This design was run with a modified .lib file in place of the original IHP SG13G2 PDK's. Gate delays, capacitances and power were changed (see the excerpt below), so these are not the results of the original IHP SG13G2. The PDK's .lef, .gds and wire RC files are unchanged.

## src/rtl/mul_shift_add_fsm.sv

```systemverilog
// rtl/mul_shift_add_fsm.sv - unsigned shift-and-add multiplier FSM (optional MUL_EARLY_EXIT_EN early exit)
module mul_shift_add_fsm #(
    parameter int N = 8
) (
    input  logic             clk,
    input  logic             reset_n,
    input  logic             start,
    input  logic [N-1:0]     multiplicand,
    input  logic [N-1:0]     multiplier,
    output logic [2*N-1:0]   product,
    output logic             ready,
    output logic             busy
);
    localparam int IW = $clog2(N + 1);

    typedef enum logic [2:0] {
        ESPERA  = 3'd0,
        INICIO  = 3'd1,
        TESTA   = 3'd2,
        SOMA    = 3'd3,
        DESLOCA = 3'd4
    } state_t;

    state_t          state;
    state_t          state_nx;
    logic [N:0]      a;
    logic [N-1:0]    q;
    logic [N-1:0]    m;
    logic [IW-1:0]   i;
    logic [IW-1:0]   i_inc;
    logic            last;

    assign i_inc   = i + 1'b1;
    assign last    = (i_inc == IW'(N));
    assign product = {a[N-1:0], q};
    assign busy    = (state != ESPERA);

`ifdef MUL_EARLY_EXIT_EN
    // R tracks the multiplier bits still to be consumed; once empty the
    // remaining iterations would only shift, so they are folded into one edge.
    logic [N-1:0]    r;
    logic            r_zero;
    logic [2*N:0]    aq_skip;
    assign r_zero  = (r == '0);
    assign aq_skip = {a, q} >> (IW'(N) - i);
`endif

    always_ff @(posedge clk or negedge reset_n) begin
        if (!reset_n) begin
            state <= ESPERA;
        end else begin
            state <= state_nx;
        end
    end

    always_comb begin
        state_nx = ESPERA;
        case (state)
            ESPERA:  state_nx = start ? INICIO : ESPERA;
            INICIO:  state_nx = TESTA;
            TESTA: begin
`ifdef MUL_EARLY_EXIT_EN
                if (r_zero)
                    state_nx = ESPERA;
                else
`endif
                state_nx = q[0] ? SOMA : DESLOCA;
            end
            SOMA:    state_nx = DESLOCA;
            DESLOCA: state_nx = last ? ESPERA : TESTA;
            default: state_nx = ESPERA;
        endcase
    end

    always_ff @(posedge clk or negedge reset_n) begin
        if (!reset_n) begin
            a     <= '0;
            q     <= '0;
            m     <= '0;
            i     <= '0;
            ready <= 1'b0;
`ifdef MUL_EARLY_EXIT_EN
            r     <= '0;
`endif
        end else begin
            case (state)
                ESPERA: begin
                    ready <= 1'b0;
                end
                INICIO: begin
                    a <= '0;
                    q <= multiplier;
                    m <= multiplicand;
                    i <= '0;
`ifdef MUL_EARLY_EXIT_EN
                    r <= multiplier;
`endif
                end
                TESTA: begin
`ifdef MUL_EARLY_EXIT_EN
                    if (r_zero) begin
                        {a, q} <= aq_skip;
                        ready  <= 1'b1;
                    end
`endif
                end
                SOMA: begin
                    a <= a + {1'b0, m};
                end
                DESLOCA: begin
                    {a, q} <= {1'b0, a, q[N-1:1]};
                    i      <= i_inc;
`ifdef MUL_EARLY_EXIT_EN
                    r      <= r >> 1;
`endif
                    if (last) begin
                        ready <= 1'b1;
                    end
                end
                default: begin
                    ready <= 1'b0;
                end
            endcase
        end
    end
endmodule

```

## config.mk

```make
export PLATFORM = ihp-sg13g2
export DESIGN_NAME = mul_shift_add_fsm
export DESIGN_NICKNAME = d
export VERILOG_FILES = /design/src/rtl/mul_shift_add_fsm.sv
export SDC_FILE = /design/constraint.sdc
export NUM_CORES = 1
export LEC_CHECK = 0
export BUFFER_PORTS_ARGS = -buffer_cell sg13g2_buf_2
export CORE_MARGIN = 20
export CORE_UTILIZATION = 39
export DETAILED_ROUTE_END_ITERATION = 8
export LIB_FILES = /design/modified/sg13g2_stdcell_typ_1p20V_25C.lib
export SYNTH_ARGS = -nofsm -noshare
export SYNTH_HDL_FRONTEND = slang
export SYNTH_SLANG_ARGS = --single-unit
```

## constraint.sdc

```tcl
create_clock -name clk -period 1.7 [get_ports clk]
set_input_delay 0.34 -clock clk [delete_from_list [all_inputs] [get_ports clk]]
set_output_delay 0.34 -clock clk [all_outputs]
set_load 0.05 [all_outputs]
```

## ihp-sg13g2_excerpts/config.mk

```make
# From ihp-sg13g2/config.mk (excerpt)
# A value set with ?= is a default, which the design's own settings replace.
export DONT_USE_CELLS += \
sg13g2_lgcp_1 \
sg13g2_sighold \
sg13g2_slgcp_1 \
sg13g2_dfrbp_2
export IO_PLACER_V ?= Metal2
export IO_PLACER_H ?= Metal3
export CORE_MARGIN ?= 17.5
export PLACE_DENSITY ?= 0.65
export MIN_ROUTING_LAYER    ?= Metal2
export MAX_ROUTING_LAYER    ?= Metal5
```

## ihp-sg13g2_excerpts/tech.lef

```lef
# From ihp-sg13g2/lef/sg13g2_tech.lef (excerpt)
LAYER Metal2
  TYPE ROUTING ;
  DIRECTION VERTICAL ;
  PITCH 0.48 ;
  WIDTH 0.20 ;
END Metal2
LAYER Metal3
  TYPE ROUTING ;
  DIRECTION HORIZONTAL ;
  PITCH 0.42 ;
  WIDTH 0.20 ;
END Metal3
LAYER Metal4
  TYPE ROUTING ;
  DIRECTION VERTICAL ;
  PITCH 0.48 ;
  WIDTH 0.20 ;
END Metal4
LAYER Metal5
  TYPE ROUTING ;
  DIRECTION HORIZONTAL ;
  PITCH 0.42 ;
  WIDTH 0.20 ;
END Metal5
# From ihp-sg13g2/lef/sg13g2_stdcell.lef (excerpt)
SITE CoreSite
  CLASS CORE ;
  SIZE 0.48 BY 3.78 ;
END CoreSite
```

## ihp-sg13g2_excerpts/setRC.tcl

```tcl
# From ihp-sg13g2/setRC.tcl (excerpt)
# Resistance in kohm and capacitance in pF, per um of wire. Final timing uses extracted values instead.
set_layer_rc -layer Metal2 -resistance 2.53519E-03 -capacitance 1.69121E-04
set_layer_rc -layer Metal3 -resistance 1.54329E-03 -capacitance 1.82832E-04
set_layer_rc -layer Metal4 -resistance 6.31424E-04 -capacitance 1.66454E-04
set_layer_rc -layer Metal5 -resistance 6.84051E-04 -capacitance 8.57431E-05
set_wire_rc -signal -resistance 2.07259E-03 -capacitance 1.73072E-04
set_wire_rc -clock -resistance 2.48603E-03 -capacitance 1.44812E-04
```

## ihp-sg13g2_excerpts/modified/cells.lib

```liberty
/* modified .lib (not the original values) */
/* An excerpt, not the whole library; the values are the modified ones that the flow read. It holds,
   for a selection of cell families, the type with the most total area after synthesis of the first
   run. Some cells of the worst setup path after layout of the first run are included. Some of that
   path's arcs have their delay table, with only the index points near the path's slews and loads.
   Where several tables fit an arc's edges, the slowest sets its delay; tables that set no delay on
   this path are left out. The other tables are samples, cut to their first index points. Other
   cells, attributes and tables are omitted. */
/* /design/modified/sg13g2_stdcell_typ_1p20V_25C.lib (modified) */
library (sg13g2_stdcell_typ_1p20V_25C) {
  delay_model : table_lookup;
  capacitive_load_unit (1,pf);
  leakage_power_unit : "1pW";
  time_unit : "1ns";
  voltage_unit : "1V";
  nom_voltage : 1.2;
  power_lut_template (POWER_7x7ds1) {
    variable_1 : input_transition_time;
    variable_2 : total_output_net_capacitance;
  }
  lu_table_template (TIMING_DELAY_7x7ds1) {
    variable_1 : input_net_transition;
    variable_2 : total_output_net_capacitance;
  }
  power_lut_template (passive_POWER_7x1ds1) {
    variable_1 : input_transition_time;
  }
  cell (sg13g2_a21oi_1) {
    area : 9.072;
    cell_leakage_power : 235.823;
    pin (Y) {
      direction : "output";
      function : "!((A1*A2)+B1)";
    }
    pin (A1) {
      direction : "input";
      capacitance : 0.0029235;
    }
    pin (A2) {
      direction : "input";
      capacitance : 0.00295801;
    }
    pin (B1) {
      direction : "input";
      capacitance : 0.00279194;
    }
  }
  cell (sg13g2_a221oi_1) {
    area : 14.5152;
    pin (Y) {
      direction : "output";
      function : "!((A1*A2)+(B1*B2)+C1)";
      timing () {
        related_pin : "B2";
        timing_sense : negative_unate;
        timing_type : combinational;
        when : "(A1 * !A2 * B1 * !C1)";
        cell_rise (TIMING_DELAY_7x7ds1) {
          index_1 ("0.0186, 0.0966");
          index_2 ("0.001, 0.0234");
          values ( \
            "0.0933823, 0.267003", \
            "0.118552, 0.293703" \
          );
        }
      }
    }
    pin (A1) {
      direction : "input";
      capacitance : 0.00287755;
    }
    pin (A2) {
      direction : "input";
      capacitance : 0.0029124;
    }
    pin (B1) {
      direction : "input";
      capacitance : 0.00283679;
    }
    pin (B2) {
      direction : "input";
      capacitance : 0.00292997;
    }
    pin (C1) {
      direction : "input";
      capacitance : 0.00277022;
    }
  }
  cell (sg13g2_and2_1) {
    area : 9.072;
    cell_leakage_power : 261.459;
    pin (X) {
      direction : "output";
      function : "(A*B)";
      timing () {
        related_pin : "A";
        timing_sense : positive_unate;
        timing_type : combinational;
        cell_rise (TIMING_DELAY_7x7ds1) {
          index_1 ("0.0186, 0.0966");
          index_2 ("0.001, 0.0234, 0.039");
          values ( \
            "0.0570158, 0.116171, 0.153755", \
            "0.084699, 0.144691, 0.18221" \
          );
        }
      }
    }
    pin (A) {
      direction : "input";
      capacitance : 0.0032799;
    }
    pin (B) {
      direction : "input";
      capacitance : 0.00327159;
    }
  }
  cell (sg13g2_buf_1) {
    area : 7.2576;
    cell_leakage_power : 144.515;
    pin (X) {
      direction : "output";
      function : "A";
      timing () {
        related_pin : "A";
        timing_sense : positive_unate;
        timing_type : combinational;
        cell_fall (TIMING_DELAY_7x7ds1) {
          index_1 ("0.0186, 0.0966");
          index_2 ("0.0234, 0.039, 0.0648");
          values ( \
            "0.0755237, 0.0999418, 0.140118", \
            "0.0994952, 0.123959, 0.164167" \
          );
        }
      }
    }
    pin (A) {
      direction : "input";
      capacitance : 0.00262553;
    }
  }
  cell (sg13g2_dfrbpq_1) {
    area : 48.9888;
    cell_leakage_power : 740.248;
    pin (Q) {
      direction : "output";
      function : "IQ";
      timing () {
        related_pin : "CLK";
        timing_sense : non_unate;
        timing_type : rising_edge;
        cell_fall (TIMING_DELAY_7x7ds1) {
          index_1 ("0.0186, 0.0966, 0.174");
          index_2 ("0.001, 0.0234");
          values ( \
            "0.202113, 0.273945", \
            "0.251381, 0.323377", \
            "0.284502, 0.35646" \
          );
        }
      }
    }
    pin (CLK) {
      direction : "input";
      capacitance : 0.00382216;
      internal_power () {
        rise_power (passive_POWER_7x1ds1) {
          index_1 ("0.0186, 0.0966");
          values ( \
            "0.0110468, 0.0106605" \
          );
        }
      }
    }
    pin (D) {
      direction : "input";
      capacitance : 0.00195908;
    }
    pin (RESET_B) {
      direction : "input";
      capacitance : 0.00701959;
    }
    ff (IQ,IQN) {
      clear : "RESET_B'";
      clocked_on : "CLK";
      next_state : "D";
    }
  }
  cell (sg13g2_inv_1) {
    area : 5.4432;
    cell_leakage_power : 60.4831;
    pin (Y) {
      direction : "output";
      function : "!(A)";
      timing () {
        related_pin : "A";
        timing_sense : negative_unate;
        timing_type : combinational;
        cell_rise (TIMING_DELAY_7x7ds1) {
          index_1 ("0.0186, 0.0966");
          index_2 ("0.001, 0.0234");
          values ( \
            "0.0217986, 0.0899907", \
            "0.0422234, 0.135022" \
          );
        }
      }
    }
    pin (A) {
      direction : "input";
      capacitance : 0.00283878;
    }
  }
  cell (sg13g2_mux2_1) {
    area : 18.144;
    cell_leakage_power : 339.948;
    pin (X) {
      direction : "output";
      function : "(!S*A0)+(S*A1)";
      timing () {
        related_pin : "A0";
        timing_sense : positive_unate;
        timing_type : combinational;
        cell_rise (TIMING_DELAY_7x7ds1) {
          index_1 ("0.0186, 0.0966");
          index_2 ("0.001, 0.0234, 0.039");
          values ( \
            "0.101091, 0.191455, 0.248255", \
            "0.146533, 0.237323, 0.294246" \
          );
        }
      }
    }
    pin (A0) {
      direction : "input";
      capacitance : 0.00305861;
    }
    pin (A1) {
      direction : "input";
      capacitance : 0.00317307;
    }
    pin (S) {
      direction : "input";
      capacitance : 0.00555534;
    }
  }
  cell (sg13g2_nand2_1) {
    area : 7.2576;
    cell_leakage_power : 112.931;
    pin (Y) {
      direction : "output";
      function : "!(A*B)";
      internal_power () {
        related_pin : "B";
        rise_power (POWER_7x7ds1) {
          index_1 ("0.0186, 0.0966");
          index_2 ("0.001, 0.0234, 0.039");
          values ( \
            "0.00235932, 0.00253777, 0.00250792", \
            "0.00217481, 0.00237313, 0.00237941" \
          );
        }
      }
    }
    pin (A) {
      direction : "input";
      capacitance : 0.00343426;
    }
    pin (B) {
      direction : "input";
      capacitance : 0.00354396;
    }
  }
  cell (sg13g2_nand4_1) {
    area : 10.8864;
    pin (Y) {
      direction : "output";
      function : "!(A*B*C*D)";
      timing () {
        related_pin : "C";
        timing_sense : negative_unate;
        timing_type : combinational;
        cell_rise (TIMING_DELAY_7x7ds1) {
          index_1 ("0.0966, 0.174, 0.3294, 0.6408");
          index_2 ("0.001, 0.0234");
          values ( \
            "0.0653369, 0.143008", \
            "0.0836383, 0.179143", \
            "0.108078, 0.23649", \
            "0.139315, 0.320497" \
          );
        }
      }
    }
    pin (A) {
      direction : "input";
      capacitance : 0.00341653;
    }
    pin (B) {
      direction : "input";
      capacitance : 0.0035823;
    }
    pin (C) {
      direction : "input";
      capacitance : 0.00360459;
    }
    pin (D) {
      direction : "input";
      capacitance : 0.00356921;
    }
  }
  cell (sg13g2_nor2_1) {
    area : 7.2576;
    cell_leakage_power : 84.582;
    pin (Y) {
      direction : "output";
      function : "!(A+B)";
      timing () {
        related_pin : "A";
        timing_sense : negative_unate;
        timing_type : combinational;
        cell_rise (TIMING_DELAY_7x7ds1) {
          index_1 ("0.0186, 0.0966");
          index_2 ("0.001, 0.0234, 0.039");
          values ( \
            "0.0469816, 0.193667, 0.29422", \
            "0.0734839, 0.228525, 0.329416" \
          );
        }
      }
    }
    pin (A) {
      direction : "input";
      capacitance : 0.00291905;
    }
    pin (B) {
      direction : "input";
      capacitance : 0.0028023;
    }
  }
  cell (sg13g2_o21ai_1) {
    area : 9.072;
    cell_leakage_power : 235.55;
    pin (Y) {
      direction : "output";
      function : "!((A1+A2)*B1)";
      timing () {
        related_pin : "A1";
        timing_sense : negative_unate;
        timing_type : combinational;
        cell_fall (TIMING_DELAY_7x7ds1) {
          index_1 ("0.0966, 0.174");
          index_2 ("0.001, 0.0234");
          values ( \
            "0.0893189, 0.215397", \
            "0.109661, 0.251684" \
          );
        }
      }
      timing () {
        related_pin : "A2";
        timing_sense : negative_unate;
        timing_type : combinational;
        cell_rise (TIMING_DELAY_7x7ds1) {
          index_1 ("0.0186, 0.0966");
          index_2 ("0.001, 0.0234, 0.039");
          values ( \
            "0.0713502, 0.263964, 0.394958", \
            "0.107235, 0.30743, 0.438854" \
          );
        }
      }
      internal_power () {
        related_pin : "B1";
        rise_power (POWER_7x7ds1) {
          index_1 ("0.0186, 0.0966, 0.174");
          index_2 ("0.001, 0.0234");
          values ( \
            "0.00222672, 0.00290197", \
            "0.00202507, 0.00259164", \
            "0.00222003, 0.00240144" \
          );
        }
      }
    }
    pin (A1) {
      direction : "input";
      capacitance : 0.00310183;
    }
    pin (A2) {
      direction : "input";
      capacitance : 0.00307335;
    }
    pin (B1) {
      direction : "input";
      capacitance : 0.00295286;
    }
  }
  cell (sg13g2_or2_1) {
    area : 9.072;
    cell_leakage_power : 111.448;
    pin (X) {
      direction : "output";
      function : "(A+B)";
      timing () {
        related_pin : "A";
        timing_sense : positive_unate;
        timing_type : combinational;
        cell_rise (TIMING_DELAY_7x7ds1) {
          index_1 ("0.0186, 0.0966, 0.174");
          index_2 ("0.001, 0.0234, 0.039");
          values ( \
            "0.043966, 0.095426, 0.129304", \
            "0.0729537, 0.124822, 0.158741", \
            "0.0916477, 0.144194, 0.178081" \
          );
        }
      }
    }
    pin (A) {
      direction : "input";
      capacitance : 0.00254281;
    }
    pin (B) {
      direction : "input";
      capacitance : 0.00236603;
    }
  }
  cell (sg13g2_xnor2_1) {
    area : 14.5152;
    cell_leakage_power : 204.505;
    pin (Y) {
      direction : "output";
      function : "!(A^B)";
      timing () {
        related_pin : "A";
        timing_sense : positive_unate;
        timing_type : combinational;
        when : "B";
        cell_fall (TIMING_DELAY_7x7ds1) {
          index_1 ("0.174, 0.3294, 0.6408");
          index_2 ("0.001, 0.0234");
          values ( \
            "0.0911218, 0.159328", \
            "0.114687, 0.183653", \
            "0.14734, 0.218568" \
          );
        }
      }
    }
    pin (A) {
      direction : "input";
      capacitance : 0.00775807;
    }
    pin (B) {
      direction : "input";
      capacitance : 0.00702187;
    }
  }
}
```

# results with the modified .lib
Word-level counts from Yosys, hierarchy flattened
Index checks and enable logic that the tools add are counted.
{"block": "totals", "output_inout_bits": 18, "regBits": 33, "in_bits": 19}
{"block": "op_classes", "n_eq_ne": 6, "n_reduce_logical": 6, "muxes": 9, "n_addsub": 2, "bitwise": 1}
{"op": "case mux 9 bit (3 select lines)", "n": 1}
{"op": "case mux 8 bit (2 select lines)", "n": 1}
{"op": "case mux 3 bit (5 select lines)", "n": 1}
{"op": "adder 9 x 8 -> 9 bit", "n": 1}
{"op": "case mux 4 bit (2 select lines)", "n": 1}
{"op": "== test 3 x 2 -> 1 bit (second input constant)", "n": 2}
{"op": "nonzero test 3 bit", "n": 2}
{"op": "adder 4 x 1 -> 4 bit (second input constant)", "n": 1}
{"op": "== test 4 bit (second input constant)", "n": 1}
{"op": "== test 3 x 1 -> 1 bit (second input constant)", "n": 1}
{"op": "== test 3 bit (second input constant)", "n": 1}
{"op": "logical NOT 3 bit", "n": 1}
{"op": "2-to-1 mux 3 bit", "n": 1}
{"op": "OR reduction 3 bit", "n": 1}
{"op": "2-to-1 mux 1 bit", "n": 2}
{"op": "2-to-1 mux 2 bit", "n": 1}
{"op": "inequality test 2 bit (second input constant)", "n": 1}
{"op": "case mux 1 bit (2 select lines)", "n": 1}
{"op": "AND reduction 2 bit", "n": 1}
{"op": "nonzero test 2 bit", "n": 1}
{"op": "inverter 1 bit", "n": 1}

Logic depth before layout (Yosys ltp)
Gate-level depths: netlist of the first run.
{"block": "depth", "ltp_word": 4, "mapped_depth": 9, "ltp_nobuf": 7}

Least setup slack after synthesis of the first run
Ideal clock, no wire load.
{"block": "synth_timing", "kind": "reg-to-reg", "start": "reg a[4]", "end": "reg a[6]", "stages_incl_launch_ff": 7, "path_slack_ns": 0.463, "period_less_slack_ns": 1.237, "arrival_time_ns": 1.063, "path_cell_list": "dfrbpq_1 > a221oi_1 > o21ai_1 > nand3_1 > a21oi_1 > xnor2_1 > o21ai_1"}
{"block": "synth_between", "elab_chain_cells": 2}
{"element": "start, declared", "line_no": "26", "source": "logic [N:0] a;"}
{"element": "start signal, assigned", "line_no": "108", "source": "a <= a + {1'b0, m};"}
{"element": "start signal, assigned", "line_no": "111", "source": "{a, q} <= {1'b0, a, q[N-1:1]};"}
{"element": "adder 9 x 8 -> 9 bit", "line_no": "108"}
{"element": "case mux 9 bit (3 select lines)", "line_no": "86", "source": "case (state)"}
Every way passes these cells.
A chain may end at the register's enable or synchronous reset.

Worst setup path in the final report of the first run
{"block": "layout_timing", "start": "reg a[2]", "end": "reg a[7]"}
Same word-level chain as after synthesis.

Cells and area after synthesis of the first run, for the excerpt's cell types
{"cell": "dfrbpq_1", "n": 33, "total_area_um2": 1616.6}
{"cell": "o21ai_1", "n": 35, "total_area_um2": 317.5}
{"cell": "nand2_1", "n": 24, "total_area_um2": 174.2}
{"cell": "a21oi_1", "n": 17, "total_area_um2": 154.2}
{"cell": "mux2_1", "n": 7, "total_area_um2": 127.0}
{"cell": "buf_1", "n": 15, "total_area_um2": 108.9}
{"cell": "nor2_1", "n": 10, "total_area_um2": 72.6}
{"cell": "xnor2_1", "n": 5, "total_area_um2": 72.6}
{"cell": "inv_1", "n": 11, "total_area_um2": 59.9}
{"cell": "a221oi_1", "n": 3, "total_area_um2": 43.5}
{"cell": "nand4_1", "n": 3, "total_area_um2": 32.7}
{"cell": "and2_1", "n": 3, "total_area_um2": 27.2}
{"cell": "or2_1", "n": 3, "total_area_um2": 27.2}
{"cell": "other types (13)", "n": 58, "total_area_um2": 614.8}
{"cell": "all cells", "n": 227, "total_area_um2": 3448.9}

Cell delays on the worst setup path of the routed design of the first run
Loads are pin plus wire capacitance. Wire resistance can move a delay away from a plain table lookup.
{"block": "layout_launch", "kind": "reg-to-reg", "launch_clk_at_ns": 0.1558}
{"cell": "dfrbpq_1", "pins": "CLK to Q", "edge_in_out": "rise to fall", "input_wire_delay_ns": 0.0000, "input_transition_ns": 0.0300, "fanout": 2, "output_load_pF": 0.0080, "cell_delay_ns": 0.2316}
{"cell": "buf_1", "pins": "A to X", "edge_in_out": "fall to fall", "input_wire_delay_ns": 0.0001, "input_transition_ns": 0.0438, "fanout": 8, "output_load_pF": 0.0325, "cell_delay_ns": 0.0973}
{"cell": "a221oi_1", "pins": "B2 to Y", "edge_in_out": "fall to rise", "input_wire_delay_ns": 0.0002, "input_transition_ns": 0.0744, "fanout": 1, "output_load_pF": 0.0050, "cell_delay_ns": 0.1425}
{"cell": "o21ai_1", "pins": "A1 to Y", "edge_in_out": "rise to fall", "input_wire_delay_ns": 0.0000, "input_transition_ns": 0.1140, "fanout": 5, "output_load_pF": 0.0230, "cell_delay_ns": 0.2208}
{"cell": "nand4_1", "pins": "C to Y", "edge_in_out": "fall to rise", "input_wire_delay_ns": 0.0004, "input_transition_ns": 0.1861, "fanout": 1, "output_load_pF": 0.0052, "cell_delay_ns": 0.1040}
{"cell": "nand4_1", "pins": "C to Y", "edge_in_out": "rise to fall", "input_wire_delay_ns": 0.0000, "input_transition_ns": 0.0743, "fanout": 3, "output_load_pF": 0.0186, "cell_delay_ns": 0.2416}
{"cell": "xnor2_1", "pins": "A to Y", "edge_in_out": "fall to fall", "input_wire_delay_ns": 0.0002, "input_transition_ns": 0.2330, "fanout": 1, "output_load_pF": 0.0035, "cell_delay_ns": 0.1076}
{"cell": "o21ai_1", "pins": "A2 to Y", "edge_in_out": "fall to rise", "input_wire_delay_ns": 0.0000, "input_transition_ns": 0.0435, "fanout": 1, "output_load_pF": 0.0064, "cell_delay_ns": 0.1300}
{"block": "layout_capture", "arrival_time_ns": 1.4323, "t_required_ns": 1.6695, "path_slack_ns": 0.2372}

# results with the modified .lib
==> metrics.yaml, run 1 <==
drive_gt1_frac: 0.199
p_leak_nw: 523
drt-wirelength-per-cell_um: 23.3
num-fill-cells: 537
area_growth_pct: 16.8
synth_cell_types: 26
critPathArrivalTime_ns: 1.43
viasPerCell: 6.11
grt.overflow.total: 0
postCtsSetupBuffers: 0
yosysTopAreaCell: "dfrbpq_1"
antenna_found_initial: 0
grt_use_total: 0.0537
htreeDepth: 3
fin_skew_ns: 0.00285
cts_root_buf: "buf_4"
hold_viol: 0
peakVddDrop_v: 0.00826
cp_data_required_time_ns: 1.67
numCtsBuffers: 9
max_slew_margin: 0.874
vias: 1724
grt_max_degree: 9
netlist.area_leader.share: 0.469
clock_path_buffers: 2
slowest_stage: "nand4_1"
hp-class: "in -> reg"
die_area_um2: 18000
clock.fmax_ghz: 0.684
drtIter0Drc: 121
synth_area_leaders: "dfrbpq_1 47%, o21ai_1 9.2%, nand2_1 5.1%, a21oi_1 4.5%, mux2_1 3.7%"
synth-main-ff-cell: "dfrbpq_1"
rows: 24
syn_nets: 246
place.gp.congestion: 0.525
wl_metal2_mm: 3.22
drtPass1Iterations: 4
metal4_length_um: 201
totalPowerFinal_w: 0.00380
cts_hold_buf: 0
path_max_fanout: 8
ys_ff_latch: 33
avgSynthCellArea_um2: 15.2
fin_nets: 296
path_cells: "buf_1 -> a221oi_1 -> o21ai_1 -> nand4_1 -> nand4_1 -> xnor2_1 -> o21ai_1"
drv_slew: 0
synth_cells: 227
die_w_um: 134
metal3_length_mm: 3.16
tightest_slew_ns: 0.315
postCtsResizedCells: 0
cts_tree: "built"
tap_cells: 0
drv_fanout: 0
drc: 0
initial_core_util: 0.406
grt_pass1_vias: 1779
period_needed_ns: 1.46
seq_area_frac_synth: 0.469
crit_type: "reg -> reg"
powerDensity_nw_per_um2: 944
die_y_um: 134
setup_tns_ns: 0
grt_pass1_wl_mm: 10.6
io_pins: 37
outcome: "complete, no violations"
antenna_left: 0
setup_viol: 0
clock-sinks: 33
cp_slowest_stage_delay_ns: 0.24
numPortBuffers: 36
core_area_um2: 8490
fin_crit_sh: 0.860
dp_hpwl_mm: 5.03
start_kind: "flop"
insertion_delay_ns: 0.16
netlist_area_um2: 3450
rsz0062_at_grt: "no"
synth_common_cells: "35 x o21ai_1, 33 x dfrbpq_1, 24 x nand2_1"
routed_wl_mm: 6.58
endpoint_kind: "flop"
clkTransAtPathRegs_ns: 0.03
cap_violations: 0
ys.warnings.count: 1
antenna_cells: 0
yosysMostFrequentCell: "o21ai_1"
placed cells by master (no fill, tap or decap), types with 10 or more instances in the layout:
master,instances
buf_2,36
o21ai_1,35
dfrbpq_1,33
nand2_1,24
buf_1,19
a21oi_1,17
buf_4,16
nand3_1,11
inv_1,11
nor2_1,10
per-stage QoR:
step / utilization / cells / setup WS (ns) / hold slack [ns] / cell area [µm²]
floorplan: - / 227 / 0.463 / 0.373 / 3450
global placement: 0.447 / 266 / 0.351 / 0.363 / 3800
detailed placement: 0.447 / 266 / 0.272 / 0.364 / 3800
CTS: 0.474 / 282 / 0.238 / 0.342 / 4030
global route: 0.474 / 282 / 0.110 / 0.349 / 4030
finish: 0.474 / 282 / 0.237 / 0.349 / 4030
worst paths after layout:
check	startpoint	to	slack, ns	depth (start not counted)
min in group asynchronous	reset_n	i[0]	0.42	1
hold / removal	multiplicand[0]	m[0]	0.35	3
hold reg to reg	q[6]	q[6]	0.38	2
max in group asynchronous	reset_n	m[5]	0.87	3
setup reg to reg	a[2]	a[7]	0.24	7
setup / recovery	a[2]	a[7]	0.24	7
power breakdown:
group	internal [W]	switching, W
Clock	0.000339	0.000238
Combinational	0.000632	0.000907
Sequential	0.00148	0.000208
per-layer routing:
layer / global-route usage / vias to the layer above / share of wire
Metal5: 0 / - / 0
Metal4: 0 / 0 / 0.031
Metal3: 0.0941 / 38 / 0.48
Metal2: 0.124 / 762 / 0.49
Metal1: - / 924 / -
cell type report:
class / count / area [µm²] / area share
Multi-Input combinational cell: 167 / 1650 / 0.411
Sequential cell: 33 / 1620 / 0.401
Timing Repair Buffer: 55 / 464 / 0.115
Clock buffer: 16 / 232 / 0.0577
Inverter: 11 / 59.9 / 0.0149
critical path: cells and delay by family, from the launching register on:
family	cells	cell delay (ns)
flip-flops	1	0.23
XOR/XNOR	1	0.11
AND/OR/NAND/NOR	2	0.34
AO/OA/AOI/OAI	3	0.49
buffers and inverters	1	0.10
cell families after synthesis:
kind of cell / share of synthesized area
muxes: 0.0368
DFF: 0.469
AOI/OAI and AO/OA: 0.204
xor gates and xnor gates: 0.0337
buffers and inverters: 0.0516
and+or+nand+nor: 0.205
registers in the layout (all words and copies together), names as in the netlist:
register / cells
a: 9
m: 8
ready: 1
state: 3
q: 8
i: 4
Power figures use the tool's default switching activity.
==> run 2, diff against run 1 <==
Settings changed: MAX_ROUTING_LAYER from default to Metal4.
# results with the modified .lib
==> run 2 against run 1 <==
Effect of this change:
- clock skew is essentially flat
- critical path type unchanged
- worst hold slack is essentially flat
- final cell count did not move
- largest power group unchanged
- combinational power about the same
- highest routed layer unchanged
==> metrics.yaml, run 2 (same netlist as run 1, synthesis figures left out) <==
p_leak_nw: 523
fin_cells: 282
start_kind: "flop"
routed_wl_mm: 6.57
clkTransAtPathRegs_ns: 0.03
cp_data_required_time_ns: 1.66
die_y_um: 134
outcome: "complete, no violations"
hp-start: "multiplicand[0]"
rows: 24
regToRegSetupSlack_ns: 0.22
cts_root_buf: "buf_4"
io_pins: 37
grt_max_degree: 9
postLayoutCellArea_um2: 4030
drtPass1Iterations: 4
max_slew_margin: 0.874
clock-sinks: 33
grt.overflow.total: 0
vias: 1728
insertion_delay_ns: 0.16
fin_skew_ns: 0.00240
critPathArrivalTime_ns: 1.44
viasPerCell: 6.13
antenna_found_initial: 0
worstReg2RegEnd: "a[7]"
hold_path_depth: 3
regMostFlops: "a"
whs_ns: 0.350
layout_common_cells: "36 x buf_2, 35 x o21ai_1, 33 x dfrbpq_1"
whs_endpoint: "m[0]"
place_area_um2: 3800
crit_start: "a[2]"
setup_viol: 0
metal3_length_mm: 3.13
tap_cells: 0
cts_hold_buf: 0
tightest_slew_ns: 0.315
drv_fanout: 0
rr_worst_depth: 7
postCtsSetupBuffers: 0
clock.fmax_ghz: 0.677
largest_reg_flops: 9
mostFrequentLayoutCell: "buf_2"
peakVddDrop_v: 0.00828
drt-wirelength-per-cell_um: 23.3
fin_crit_sh: 0.869
wl_metal2_mm: 3.23
grt_pass1_vias: 1788
r2r-start: "a[2]"
drtIter0Drc: 108
cts_tree: "built"
drv_slew: 0
grt_use_total: 0.0748
period_needed_ns: 1.48
numPortBuffers: 36
powerDensity_nw_per_um2: 943
endpoint_kind: "flop"
dp_hpwl_mm: 5.03
top_regs: "a: 9 flops, m: 8 flops, q: 8 flops"
clock_path_buffers: 2
metal4_length_um: 210
grt_pass1_wl_mm: 10.6
antenna_cells: 0
place_inst: 266
cap_violations: 0
die_area_um2: 18000
core_area_um2: 8490
fin_nets: 296
hold_viol: 0
crit_type: "reg -> reg"
rsz0062_at_grt: "no"
setup_tns_ns: 0
postCtsResizedCells: 0
numCtsBuffers: 9
drc: 0
die_w_um: 134
antenna_left: 0
drive_gt1_frac: 0.199
path_max_fanout: 8
area_growth_pct: 16.8
place.gp.congestion: 0.653
hp-class: "in -> reg"
htreeDepth: 3
initial_core_util: 0.406
## run 2: cell counts in the layout (fill, tap and decap cells not counted)
Identical to the previous run, type by type.
## run 2: how the worst max path moves through the flow
stage	slack, ns	depth (start not counted)	endpoint
after global placement	0.35	7	a[6]
after floorplan	0.46	6	a[6]
after global routing	0.11	7	a[6]
after CTS	0.24	7	a[7]
after detailed placement	0.27	7	a[6]
final	0.22	7	a[7]
## run 2: layout make-up
type | count | area (µm²)
clock buffer | 16 | 232
fill | 537 | 4460
inverter | 11 | 59.9
multi-input combinational | 167 | 1650
sequential | 33 | 1620
timing repair buffer | 55 | 464
## run 2: report_power, final
part / internal [W] / switching (W)
clock network: 0.000339 / 0.000237
logic: 0.000632 / 0.000906
registers: 0.00148 / 0.000209
total: 0.00245 / 0.00135
## run 2: critical path: stages, from the launching register on
cell	delay, ns
dfrbpq_1	0.23
buf_1	0.10
a221oi_1	0.14
o21ai_1	0.22
nand4_1	0.10
nand4_1	0.24
xnor2_1	0.11
o21ai_1	0.14
## run 2: routing by layer
layer	vias to the layer above	GRT usage	part of all wire
Metal4	0	0	0.032
Metal3	45	0.0941	0.48
Metal5	-	-	0
Metal2	757	0.124	0.49
Metal1	926	-	-
## run 2: per-stage QoR
step | utilization | worst slack, ns | total power (W)
finish | 0.474 | 0.223 | 0.00380
global route | 0.474 | 0.110 | 0.00403
CTS | 0.474 | 0.238 | 0.00383
detailed placement | 0.447 | 0.272 | 0.00324
global placement | 0.447 | 0.351 | 0.00322
floorplan | - | 0.463 | 0.00285
==> run 3, diff against run 2 <==
Clock period 1.7 ns to 1.85 ns, I/O delays scaled along.
# results with the modified .lib
==> run 3 against run 2 <==
Effect of this change:
- final cell count shrank 0.71%
- worst setup slack gained 0.18 ns
- wire length grew 2.7%
- sequential power shrank 8%
- first-iteration DRC count shrank 12%
- die area is the same
- maximum frequency grew 2.2%
- global-route usage grew 0.39 points
- worst hold slack gained 0.025 ns
- clock-buffer cell count is the same
- critical endpoint unchanged
==> metrics.yaml, run 3 (same netlist as run 1, synthesis figures left out) <==
hp-start: "multiplicand[4]"
max_slew_margin: 0.871
routed_wl_mm: 6.75
clock_path_buffers: 2
area_growth_pct: 16.4
endpoint_kind: "flop"
start_kind: "flop"
clock.fmax_ghz: 0.692
fin_crit_sh: 0.781
core_area_um2: 8490
cap_violations: 0
hp-class: "in -> reg"
dp_hpwl_mm: 5.27
rsz0062_at_grt: "no"
io_pins: 37
postCtsResizedCells: 0
clock-sinks: 33
outcome: "complete, no violations"
hold_viol: 0
intPower_w: 0.00224
power.share.switching: 0.358
totalPowerFinal_w: 0.00349
insertion_delay_ns: 0.16
setup_ws_ns: 0.406
drv_fanout: 0
cp_data_required_time_ns: 1.83
htreeDepth: 3
grt_pass1_wl_mm: 11.0
powerDensity_nw_per_um2: 871
clkTransAtPathRegs_ns: 0.03
whs_ns: 0.374
grt.overflow.total: 0
vias: 1701
layout_common_cells: "36 x buf_2, 35 x o21ai_1, 33 x dfrbpq_1"
rows: 24
grt_max_degree: 9
numPortBuffers: 36
power.switching_w: 0.00125
crit_start: "a[2]"
cts_root_buf: "buf_4"
tightest_slew_ns: 0.325
r2r-start: "a[2]"
drtIter0Drc: 95
initial_core_util: 0.406
post-route-util: 0.473
antenna_found_initial: 0
critPathArrivalTime_ns: 1.43
cts_tree: "built"
place.gp.congestion: 0.653
cts_hold_buf: 0
die_y_um: 134
p_comb_frac: 0.401
top_regs: "a: 9 flops, m: 8 flops, q: 8 flops"
fin_nets: 294
regMostFlops: "a"
mostFrequentLayoutCell: "buf_2"
numCtsBuffers: 9
crit_type: "reg -> reg"
period_needed_ns: 1.44
antenna_cells: 0
setup_viol: 0
drive_gt1_frac: 0.200
num-fill-cells: 529
drtPass1Iterations: 6
largest_reg_flops: 9
die_area_um2: 18000
setup_tns_ns: 0
viasPerCell: 6.08
antenna_left: 0
postCtsSetupBuffers: 0
tap_cells: 0
place_ws_ns: 0.422
path_max_fanout: 5
die_w_um: 134
fin_skew_ns: 0.00369
drv_slew: 0
grt_use_total: 0.0787
power_frac_seq: 0.447
clockPowerShare: 0.152
p_leak_nw: 528
peakVddDrop_v: 0.00645
grt_pass1_vias: 1797
drc: 0
drt-wirelength-per-cell_um: 24.1
run 3: changes by cell type in the layout (fill, tap and decap cells not counted), sizes merged:
| cell | delta |
|---|---|
| buf | -2 |
run 3: layout make-up:
class	instances	area [µm²]	share of cell area
Multi-Input combinational cell	167	1650	0.412
Timing Repair Buffer	53	450	0.112
Sequential cell	33	1620	0.403
Clock buffer	16	232	0.0579
Inverter	11	59.9	0.0149
run 3: worst paths after layout:
check / end / slack [ns] / cells after the start
hold / removal: m[4] / 0.37 / 3
hold reg to reg: q[6] / 0.38 / 2
setup / recovery: a[7] / 0.41 / 7
min in group asynchronous: state[2] / 0.44 / 1
max in group asynchronous: m[5] / 0.97 / 3
setup reg to reg: a[7] / 0.41 / 7
run 3: per-layer routing:
layer,share of wire,up-vias,track usage,routed length (µm)
Metal5,0,-,-,0
Metal4,0.010,0,0,69
Metal3,0.47,18,0.0963,3190
Metal1,-,922,-,-
Metal2,0.52,761,0.134,3500
run 3: through the flow:
step / cell area (µm²) / cells
detailed placement: 3780 / 264
floorplan: 3450 / 227
global route: 4010 / 280
CTS: 4010 / 280
finish: 4010 / 280
global placement: 3780 / 264
run 3: power by group through the flow:
stage / registers [W] / clock network (W) / logic, W
2_1_floorplan: 0.00164 / 0 / 0.000973
3_3_place_gp: 0.00157 / 0 / 0.00139
3_5_place_dp: 0.00157 / 0 / 0.00141
4_1_cts: 0.00156 / 0.000546 / 0.00141
5_1_grt: 0.00159 / 0.000580 / 0.00154
6_report: 0.00156 / 0.000532 / 0.00140
run 3: worst max-delay path: stages (launching register included):
cell	delay (ns)
dfrbpq_1	0.27
buf_1	0.09
a221oi_1	0.13
o21ai_1	0.22
nand4_1	0.10
nand4_1	0.24
xnor2_1	0.11
o21ai_1	0.10
